==> src/rtl/dec_rr_arbiter.sv <==
// dec_rr_arbiter: round-robin sequencer sharing one 2x4 active-low-enable decoder among 4 requesters (optional forced release via ARB_TIMEOUT_EN)
module dec_rr_arbiter #(
    parameter int MAX_HOLD = 8,
    parameter int CNT_W    = 8
) (
    input  logic       clk,
    input  logic       rst,
    input  logic [3:0] req,
    output logic [1:0] sel,
    output logic       en_n,
    output logic [3:0] gnt,
    output logic       busy,
    output logic       tmo
);
    typedef enum logic [1:0] {IDLE, GRANT, RELEASE} state_t;
    state_t     state;
    logic [1:0] last;
    logic [1:0] win;
    logic       timeout;
    if (MAX_HOLD < 1 || MAX_HOLD > 255 || MAX_HOLD >= (1 << CNT_W)) begin : g_bad_param
        $error("dec_rr_arbiter: MAX_HOLD out of range for CNT_W");
    end
    // winner is the first requester after last, wrapping so last itself comes last
    always_comb begin
        win = last;
        for (int i = 3; i >= 0; i--)
            if (req[last + 2'(i) + 2'd1]) win = last + 2'(i) + 2'd1;
    end
`ifdef ARB_TIMEOUT_EN
    logic [CNT_W-1:0] cnt;
    // holder has used its full budget and still wants the resource
    always_comb timeout = req[sel] && cnt == CNT_W'(MAX_HOLD - 1);
    // counts extra grant cycles of the current holder
    always_ff @(posedge clk)
        if (rst || state != GRANT) cnt <= '0;
        else cnt <= cnt + 1'b1;
`else
    // without the timeout feature a grant lasts as long as the request
    always_comb timeout = 1'b0;
`endif
    // sequencing FSM with all decoder controls and status registered
    always_ff @(posedge clk) begin
        if (rst) begin
            state <= IDLE;
            sel   <= 2'd0;
            en_n  <= 1'b1;
            gnt   <= 4'b0000;
            busy  <= 1'b0;
            tmo   <= 1'b0;
            last  <= 2'd3;
        end else begin
            tmo <= 1'b0;
            if (state == GRANT) begin
                if (!req[sel] || timeout) begin
                    state <= RELEASE;
                    en_n  <= 1'b1;
                    gnt   <= 4'b0000;
                    busy  <= 1'b0;
                    last  <= sel;
                    tmo   <= timeout;
                end
            end else if (|req) begin
                state <= GRANT;
                sel   <= win;
                en_n  <= 1'b0;
                gnt   <= 4'b0001 << win;
                busy  <= 1'b1;
            end else begin
                state <= IDLE;
            end
        end
    end
endmodule

==> config.mk <==
export PLATFORM = ihp-sg13g2
export DESIGN_NAME = dec_rr_arbiter
export DESIGN_NICKNAME = d
export VERILOG_FILES = /design/src/rtl/dec_rr_arbiter.sv
export SDC_FILE = /design/constraint.sdc
export NUM_CORES = 1
export LEC_CHECK = 0
export BUFFER_PORTS_ARGS = -buffer_cell sg13g2_buf_2
export CAP_MARGIN = 20
export CORE_AREA = 24 24 87 90
export CTS_BUF_LIST = sg13g2_buf_8
export DETAILED_ROUTE_END_ITERATION = 16
export DIE_AREA = 0 0 111 114
export GPL_ROUTABILITY_DRIVEN = 0
export SYNTH_ARGS = -nofsm -noshare
export SYNTH_HDL_FRONTEND = slang
export SYNTH_SLANG_ARGS = --single-unit
==> constraint.sdc <==
create_clock -name clk -period 2.31 [get_ports clk]
set_input_delay 0.231 -clock clk [delete_from_list [all_inputs] [get_ports clk]]
set_output_delay 0.231 -clock clk [all_outputs]
set_load 0.02 [all_outputs]
==> flow_summary.ini, run 1 <==
[global_route]
grt_max_degree = 9
grt_pass1_wl_um = 3710
grt_usage = 0.0270
grt_remaining_overflow = 0
antenna_found_initial = 0
first_global_vias = 589

[synth]
avgSynthCellArea_sq_um = 16.1
synth.distinct_cells = 23
synthSimpleGateAreaFrac = 0.271
synth-compound-area-share = 0.155
ys_warn_count = 1
netlist_area_sq_um = 1190
synth_comb_area_leader = simple AND/OR/NAND/NOR gates
syn_inst = 74
ys_ff_latch = 12
ys_seq_area_frac = 0.493
synth.area.mux_share = 0.0487
synth_xor_area_frac = 0

[timing]
clock.fmax_mhz = 1030
hold_viol = 0
period_share = 0.421
final.setup.tns_ns = 0
max_slew.worst_pin.slew_ns = 0.200
post-route-min-period_ns = 0.972
setup_violations = 0
relSlewSlack = 0.920
slew_viol_final = 0
rsz0062_at_grt = no
drv_fanout = 0
skew_ns = 0.000429

[worst_setup_path]
crit_path_start_kind = flip-flop
reg2reg_from = sel[1]
worstPathArrival_ns = 0.97
end_kind = flip-flop
cp_max_fo = 5
critPathLaunch = sel[1]
required_ns = 2.31
path_class = flip-flop to flip-flop

[clock_tree]
cts_buffers = 3
clk_latency_ns = 0.13
clock_path_buffers = 2
cts_setup_buffers = 0
htreeDepth = 1
numClockSinks = 12
cts.clk_slew.worst_paths_ns = 0.03
cts.repair.resized = 0
cts_hold_buf = 0
clock-root-buffer = buf_8
cts_tree = done

[layout]
final_nets = 108
syn2layout_area_growth_pct = 21.9
drive_gt1_frac = 0.200
n_antenna_cell = 0
fillers = 242

[detailed_routing]
drtIter0Drc = 103
via_count = 573
wire_per_inst_um = 22.2
firstDrtPassIters = 4
remaining_drc_errors = 0
antenna_left = 0
vias_per_cell = 5.73
routed_wl_um = 2220

[die]
io_pins = 15
rows = 16
start_util = 0.313
die_h_um = 114
nWellTaps = 0
die_x_um = 111
dieArea_sq_um = 12700
core_sq_um = 3800

[hold_path]
hp-class = primary input to flip-flop
hold_start = rst

[run]
maxCapViolations = 0

[power_and_ir_drop]
vdd_drop_max_mv = 1.13
p_total_uw = 562
power_density_nw_per_um2 = 387
p_leak_nw = 153

[placement]
port_buffers = 13
dp_hpwl_um = 1810

[run_status]
status = completed
==> placed cells by master, fill, tap and decap left out, drive strengths merged <==
cell | netlist | final
nand2b | 6 | 6
tiehi | 1 | 12
a21o | 1 | 1
nor3 | 3 | 3
nand3 | 8 | 8
and3 | 1 | 1
mux2 | 1 | 1
mux4 | 1 | 1
nand2 | 4 | 4
or3 | 1 | 1
nor2b | 2 | 2
nor2 | 4 | 4
inv | 3 | 3
dfrbpq | 12 | 12
o21ai | 8 | 8
buf | 1 | 16
tielo | 1 | 1
and2 | 1 | 1
nor4 | 1 | 1
a21oi | 11 | 11
or2 | 3 | 3
==> synth_stat cells, drive strengths merged <==
cell type / number / area [sq um]
o21ai: 8 / 72.6
nand3: 8 / 72.6
a21oi: 11 / 99.8
and3: 1 / 12.7
a21o: 1 / 12.7
dfrbpq: 12 / 588
buf: 1 / 7.26
nor4: 1 / 21.8
and2: 1 / 9.07
tiehi: 1 / 7.26
nand2: 4 / 29.0
mux2: 1 / 20.0
tielo: 1 / 7.26
or2: 3 / 27.2
mux4: 1 / 38.1
nor3: 3 / 27.2
or3: 1 / 12.7
nor2b: 2 / 21.8
nand2b: 6 / 59.9
nor2: 4 / 29.0
inv: 3 / 16.3
==> worst paths after layout <==
| check | endpoint | slack, ns | cells past startpoint |
|---|---|---|---|
| min | state[0] | 0.27 | 2 |
| min reg2reg | gnt[3] | 0.30 | 2 |
| max reg2reg | last[0] | 1.34 | 4 |
| max | last[0] | 1.34 | 4 |
==> kinds of logic after synthesis <==
kind of cell / count (synthesis)
muxes: 2
buffers and inverters: 4
AOI/OAI and AO/OA: 20
and+or+nand+nor: 34
other: 2
DFF: 12
==> state kept, by name, summed over array words and instances (netlist names) <==
name	flops
last	2
busy	1
sel	2
en_n	1
state	2
gnt	4
==> final cells by class <==
cell class                 instances  area (sq um)  area share
clock buffer                       3          70.8      0.0487
inverter                           3          16.3      0.0112
multi-input combinational         56           566       0.390
sequential                        12           588       0.404
tie                               13          94.3      0.0649
timing repair buffer              13           118      0.0811
==> through the flow <==
step                hold slack [ns]  worst slack (ns)  std cells   util  cell area (sq um)
CTS                           0.269              1.33        100  0.382               1450
detailed placement            0.293              1.30         97  0.364               1380
floorplan                     0.284              1.37         85      -               1270
global placement              0.284              1.29         97  0.364               1380
finish                        0.270              1.34        100  0.382               1450
global route                  0.285              1.27        100  0.382               1450
==> where the power goes <==
part,total (mW),internal [mW],switching [mW]
logic,0.0941,0.0412,0.0530
clock network,0.144,0.0956,0.0483
registers,0.324,0.310,0.0145
==> per-layer routing <==
layer | wire, um | track usage | up-vias
Metal5 | 0 | 0 | -
Metal4 | 91 | 0.00116 | 0
Metal3 | 991 | 0.0404 | 16
Metal2 | 1140 | 0.0710 | 248
Metal1 | - | - | 309
==> critical path, cell delays in order (launching register included) <==
cell      delay, ns
dfrbpq_1       0.23
mux4_1         0.28
nand2b_2       0.15
and2_1         0.10
o21ai_1        0.07
(Power assumes the default switching activity.)
==> inputs of run 2 (changes only) <==
==> constraint.sdc (replaced) <==
create_clock -name clk -period 0.9 [get_ports clk]
set_input_delay 0.09 -clock clk [delete_from_list [all_inputs] [get_ports clk]]
set_output_delay 0.09 -clock clk [all_outputs]
set_load 0.02 [all_outputs]
==> run 2 against run 1 <==
Flip-flop and latch count stayed put. Clock skew is 0.00098 ns higher. Largest cell class unchanged. Fmax is 12% higher. Power grew to 2.6 times the previous value. Sequential share of layout area is 1.6 points lower. Register-to-register slack worse by 1.3 ns. Hold slack worse by 0.14 ns. Critical path type unchanged.
==> flow_summary.ini, run 2 (same netlist as run 1, synthesis figures left out) <==
[worst_setup_path]
max_stage_delay_ns = 0.24
cp_max_fo = 5
crit_chain = mux4_1 > nand2b_2 > and2_1 > o21ai_1
worstPathArrival_ns = 0.87
cp_slowest_cell = mux4_1
end_kind = flip-flop
crit_path_start_kind = flip-flop
path_class = flip-flop to flip-flop
rrSetupSlack_ns = 0.04
required_ns = 0.90

[timing]
slew_viol_final = 0
whs_ns = 0.135
max_slew.worst_pin.slew_ns = 0.193
post-route-min-period_ns = 0.865
final.setup.tns_ns = 0
hold_viol = 0
skew_ns = 0.00141
drv_fanout = 0
setup_violations = 0
relSlewSlack = 0.923
clock.fmax_mhz = 1160
period_share = 0.961

[clock_tree]
cts.clk_slew.worst_paths_ns = 0.03
clock_path_buffers = 2
cts_buffers = 3
clk_latency_ns = 0.13
clock-root-buffer = buf_8
htreeDepth = 1
cts_tree = done
numClockSinks = 12
cts_hold_buf = 0

[detailed_routing]
firstDrtPassIters = 4
antenna_left = 0
vias_per_cell = 5.69
drtIter0Drc = 44
metal2Wirelength_um = 1340
wire_per_inst_um = 21.9
via_count = 603
wl_metal4_um = 39
routed_wl_um = 2320
remaining_drc_errors = 0
dr_wl_metal3_um = 942

[layout]
drive_gt1_frac = 0.236
syn2layout_area_growth_pct = 27.4
n_antenna_cell = 0
layout.cells.most_common = buf_2
largest-register = gnt
largest_reg_flops = 4
final_cell_mix = 14 x buf_2, 12 x tiehi, 11 x dfrbpq_1
final_nets = 113
final_cells = 106

[power_and_ir_drop]
p_total_mw = 1.48
vdd_drop_max_mv = 2.51
p_leak_nw = 148
power_density_nw_per_um2 = 973

[die]
io_pins = 15
rows = 16
dieArea_sq_um = 12700
die_x_um = 111
core_sq_um = 3800
nWellTaps = 0
die_h_um = 114
start_util = 0.313

[placement]
dp.cells = 99
port_buffers = 13
dp_hpwl_um = 1870

[global_route]
grt_remaining_overflow = 0
antenna_found_initial = 0
use_metal2 = 0.0710
grt_pass1_wl_um = 3530
first_global_vias = 552
grt_busiest_layer = Metal2
grt_usage = 0.0260
grt_max_degree = 9
gr-usage-metal4 = 0
use_metal3 = 0.0378

[run]
maxCapViolations = 0

[run_status]
status = completed

[hold_path]
hp-class = primary input to flip-flop
## run 2: cell count changes in the layout (fill, tap and decap cells not counted), sizes merged
cell,before,now
buf,16,21
inv,3,4
## run 2: layout make-up
cell class | instances | area (sq um)
clock buffer | 3 | 70.8
clock inverter | 1 | 5.44
fill | 248 | 2280
inverter | 3 | 16.3
multi-input combinational | 56 | 586
sequential | 12 | 590
tie | 13 | 94.3
timing repair buffer | 18 | 156
## run 2: critical path, delay by kind of cell, from the launching register on
kind | cells | cell delay [ns]
and+or+nand+nor | 2 | 0.24
muxes | 1 | 0.24
AOI/OAI and AO/OA | 1 | 0.07
DFF | 1 | 0.19
## run 2: timing repair
item / 4_1_cts / 5_1_grt
setup buffers: 0 / 3
endpoints found under the setup margin: 0 / 6
gates resized for setup: 0 / 3
## run 2: metrics by stage
step           area, sq um   util  setup slack [ns]
5_1_grt               1520  0.399         -0.000126
2_1_floorplan         1270      -            0.0224
4_1_cts               1480  0.388            0.0112
3_5_place_dp          1400  0.368            0.0212
6_report              1520  0.399            0.0351
3_3_place_gp          1400  0.368            0.0469
## run 2: final timing paths
kind	from	endpoint	depth (start not counted)
worst min-delay path	rst	sel[1]	2
worst min register to register	gnt[0]	gnt[0]	2
worst max-delay path	sel[1]	last[0]	4
worst max register to register	sel[1]	last[0]	4
## run 2: where the power goes
part           internal [mW]  switching (mW)
registers              0.796          0.0315
clock network          0.249           0.132
logic                  0.118           0.151
## run 2: metal layers
| layer | share of wire | up-vias |
|---|---|---|
| Metal3 | 0.41 | 10 |
| Metal2 | 0.58 | 270 |
| Metal4 | 0.017 | 0 |
| Metal5 | 0 | - |
| Metal1 | - | 323 |
==> inputs of run 3 (changes only) <==
--- a/config.mk
+++ b/config.mk
@@ -5,6 +5,7 @@
 export SDC_FILE = /design/constraint.sdc
 export NUM_CORES = 1
 export LEC_CHECK = 0
+export ABC_AREA = 1
 export BUFFER_PORTS_ARGS = -buffer_cell sg13g2_buf_2
 export CAP_MARGIN = 20
 export CORE_AREA = 24 24 87 90
==> run 3 against run 2 <==
The run now ends with negative setup slack unresolved. Area after synthesis increased by 17%. Critical path depth is 7 higher. First-iteration DRC count shrank 43%. Wire length increased by 11%. Clock power increased by 2%. Hold slack worse by 0.0091 ns. Synthesized cell count rose by 38%. Final cell count up 38%. Global-route usage rose by 0.48 points. Power up 51%. Fmax decreased by 22%. Die area is the same. Critical path type unchanged. Largest cell class is now multi-input combinational cells. Largest power group unchanged. Highest routed layer unchanged.
==> flow_summary.ini, run 3 <==
[synth]
synth_ff_type = dfrbpq_1
ys_warn_count = 1
synth_top_cell_area_share = 0.420
synth.largest_area_cell = dfrbpq_1
ys_seq_area_frac = 0.420
yosys-top-cells-area = dfrbpq_1 42%, nand2_1 11%, nor2b_1 5.2%, a21oi_1 4.5%, inv_1 4.3%
ys_ff_latch = 12
netlist_top_cells_count = 22 x nand2_1, 12 x dfrbpq_1, 11 x inv_1
synth_most_common_cell = nand2_1
avgSynthCellArea_sq_um = 13.7
synth.distinct_cells = 22
netlist_area_sq_um = 1400
syn_inst = 102

[die]
dieArea_sq_um = 12700
nWellTaps = 0
die_x_um = 111
start_util = 0.368
io_pins = 15
die_h_um = 114
core_sq_um = 3800
rows = 16

[detailed_routing]
wire_per_inst_um = 17.6
vias_per_cell = 4.78
via_count = 698
remaining_drc_errors = 0
antenna_left = 0
firstDrtPassIters = 4
drtIter0Drc = 25
routed_wl_um = 2570

[clock_tree]
clock_path_buffers = 2
clock-root-buffer = buf_8
htreeDepth = 1
cts_tree = done
cts_hold_buf = 0
cts_buffers = 3
numClockSinks = 12
cts.clk_slew.worst_paths_ns = 0.03
clk_latency_ns = 0.13

[worst_setup_path]
crit_path_start_kind = flip-flop
reg2reg_from = last[0]
required_ns = 0.91
rrSetupSlack_ns = -0.21
end_kind = flip-flop
worstReg2RegEnd = gnt[2]
path_class = flip-flop to flip-flop
cp_max_fo = 8
rr_worst_depth = 11
worstPathArrival_ns = 1.11

[layout]
n_antenna_cell = 0
drive_gt1_frac = 0.342
fillers = 241
final_util = 0.481
multi_input_area_sq_um = 728
final_nets = 153
largest_reg_flops = 4
largest-register = gnt
syn2layout_area_growth_pct = 30.7
final_cell_mix = 16 x nand2_1, 16 x buf_1, 15 x buf_2
seq_area_sq_um = 591

[hold_path]
hold_start = rst
hold_depth = 2
hold_path_end = gnt[1]
hp-class = primary input to flip-flop

[placement]
dp_hpwl_um = 2070
port_buffers = 13

[power_and_ir_drop]
power_density_nw_per_um2 = 1220
p_leak_nw = 131
vdd_drop_max_mv = 7.47

[timing]
hold_viol = 0
skew_ns = 0.000203
setup_violations = 6
whs_ns = 0.126
slew_viol_final = 0
period_share = 1.23
post-route-min-period_ns = 1.11
clock.fmax_mhz = 902
relSlewSlack = 0.936
rsz0062_at_grt = yes
max_slew.worst_pin.slew_ns = 0.161
drv_fanout = 0
setup_ws_ns = -0.208

[global_route]
use_metal3 = 0.0415
grt_max_degree = 9
first_global_vias = 715
grt_busiest_layer = Metal2
grt_pass1_wl_um = 4270
grt_remaining_overflow = 0
antenna_found_initial = 0
gr-usage-metal4 = 0
use_metal2 = 0.0887
grt_usage = 0.0309

[run_status]
violations = negative setup slack
status = finished with violations

[run]
maxCapViolations = 0
[run 3: cell count changes in the layout (fill, tap and decap cells not counted), sizes merged, moves of 2 or more]
cell,change
or2,-3
nor2,+8
nand3,-2
buf,+13
nand2b,-6
nor2b,+6
nand2,+23
a22oi,+2
a21oi,-2
o21ai,-5
inv,+9
[run 3: per-layer routing]
layer	vias to the layer above	wire length, um
Metal2	281	1560
Metal3	9	969
Metal5	-	0
Metal1	408	-
Metal4	0	49
[run 3: critical path, cell delays in order, from the launching register on]
cell and delay [ns]:
dfrbpq_2 0.25, inv_8 0.04, nand2_1 0.03, nand2_1 0.08
and2_1 0.11, nor2_2 0.07, nand2_2 0.06, nand2_2 0.04
nand3_1 0.11, nor2b_1 0.09, nor2b_1 0.05, nor2b_1 0.05
[run 3: area by class of cell]
| class | count | share of cell area |
|---|---|---|
| clock buffers | 3 | 0.0387 |
| clock inverters | 1 | 0.00298 |
| inverters | 12 | 0.0476 |
| multi-input cells | 74 | 0.398 |
| flip-flops and latches | 12 | 0.323 |
| tie cells | 13 | 0.0516 |
| repair buffers | 31 | 0.138 |
[run 3: through the flow]
step / power [mW] / std cells / worst slack [ns] / area, sq um / TNS, ns
after floorplan: 1.54 / 113 / -0.0701 / 1490 / -0.284
after global placement: 1.75 / 141 / -0.142 / 1680 / -0.679
after detailed placement: 1.76 / 141 / -0.164 / 1680 / -0.859
after CTS: 2.18 / 145 / -0.172 / 1780 / -0.785
after global routing: 2.39 / 146 / -0.339 / 1830 / -1.65
final: 2.23 / 146 / -0.208 / 1830 / -0.935
[run 3: logic make-up after synthesis]
group	synth area share
xor+xnor	0.0208
buf+inv	0.0934
other cells	0.0104
simple gates	0.354
flops	0.420
compound gates	0.101
[run 3: worst max path at each step]
stage                        from  endpoint  cells past startpoint  slack (ns)
after floorplan           last[0]    gnt[0]                     10       -0.07
after global placement    last[0]    gnt[2]                      9       -0.14
after detailed placement  last[0]    gnt[2]                      9       -0.16
after CTS                 last[0]    gnt[2]                      9       -0.17
after global routing      last[0]    gnt[2]                      9       -0.34
final                     last[0]    gnt[2]                     11       -0.21
[run 3: repair_timing]
action / in CTS / in global routing
setup buffers: 0 / 1
gates resized for setup: 5 / 13
pin swaps: 5 / 6
setup endpoints to repair: 10 / 12
gates cloned: 0 / 0
[run 3: power by group]
part | switching (mW) | internal (mW)
logic | 0.512 | 0.368
clock network | 0.138 | 0.249
registers | 0.0680 | 0.891
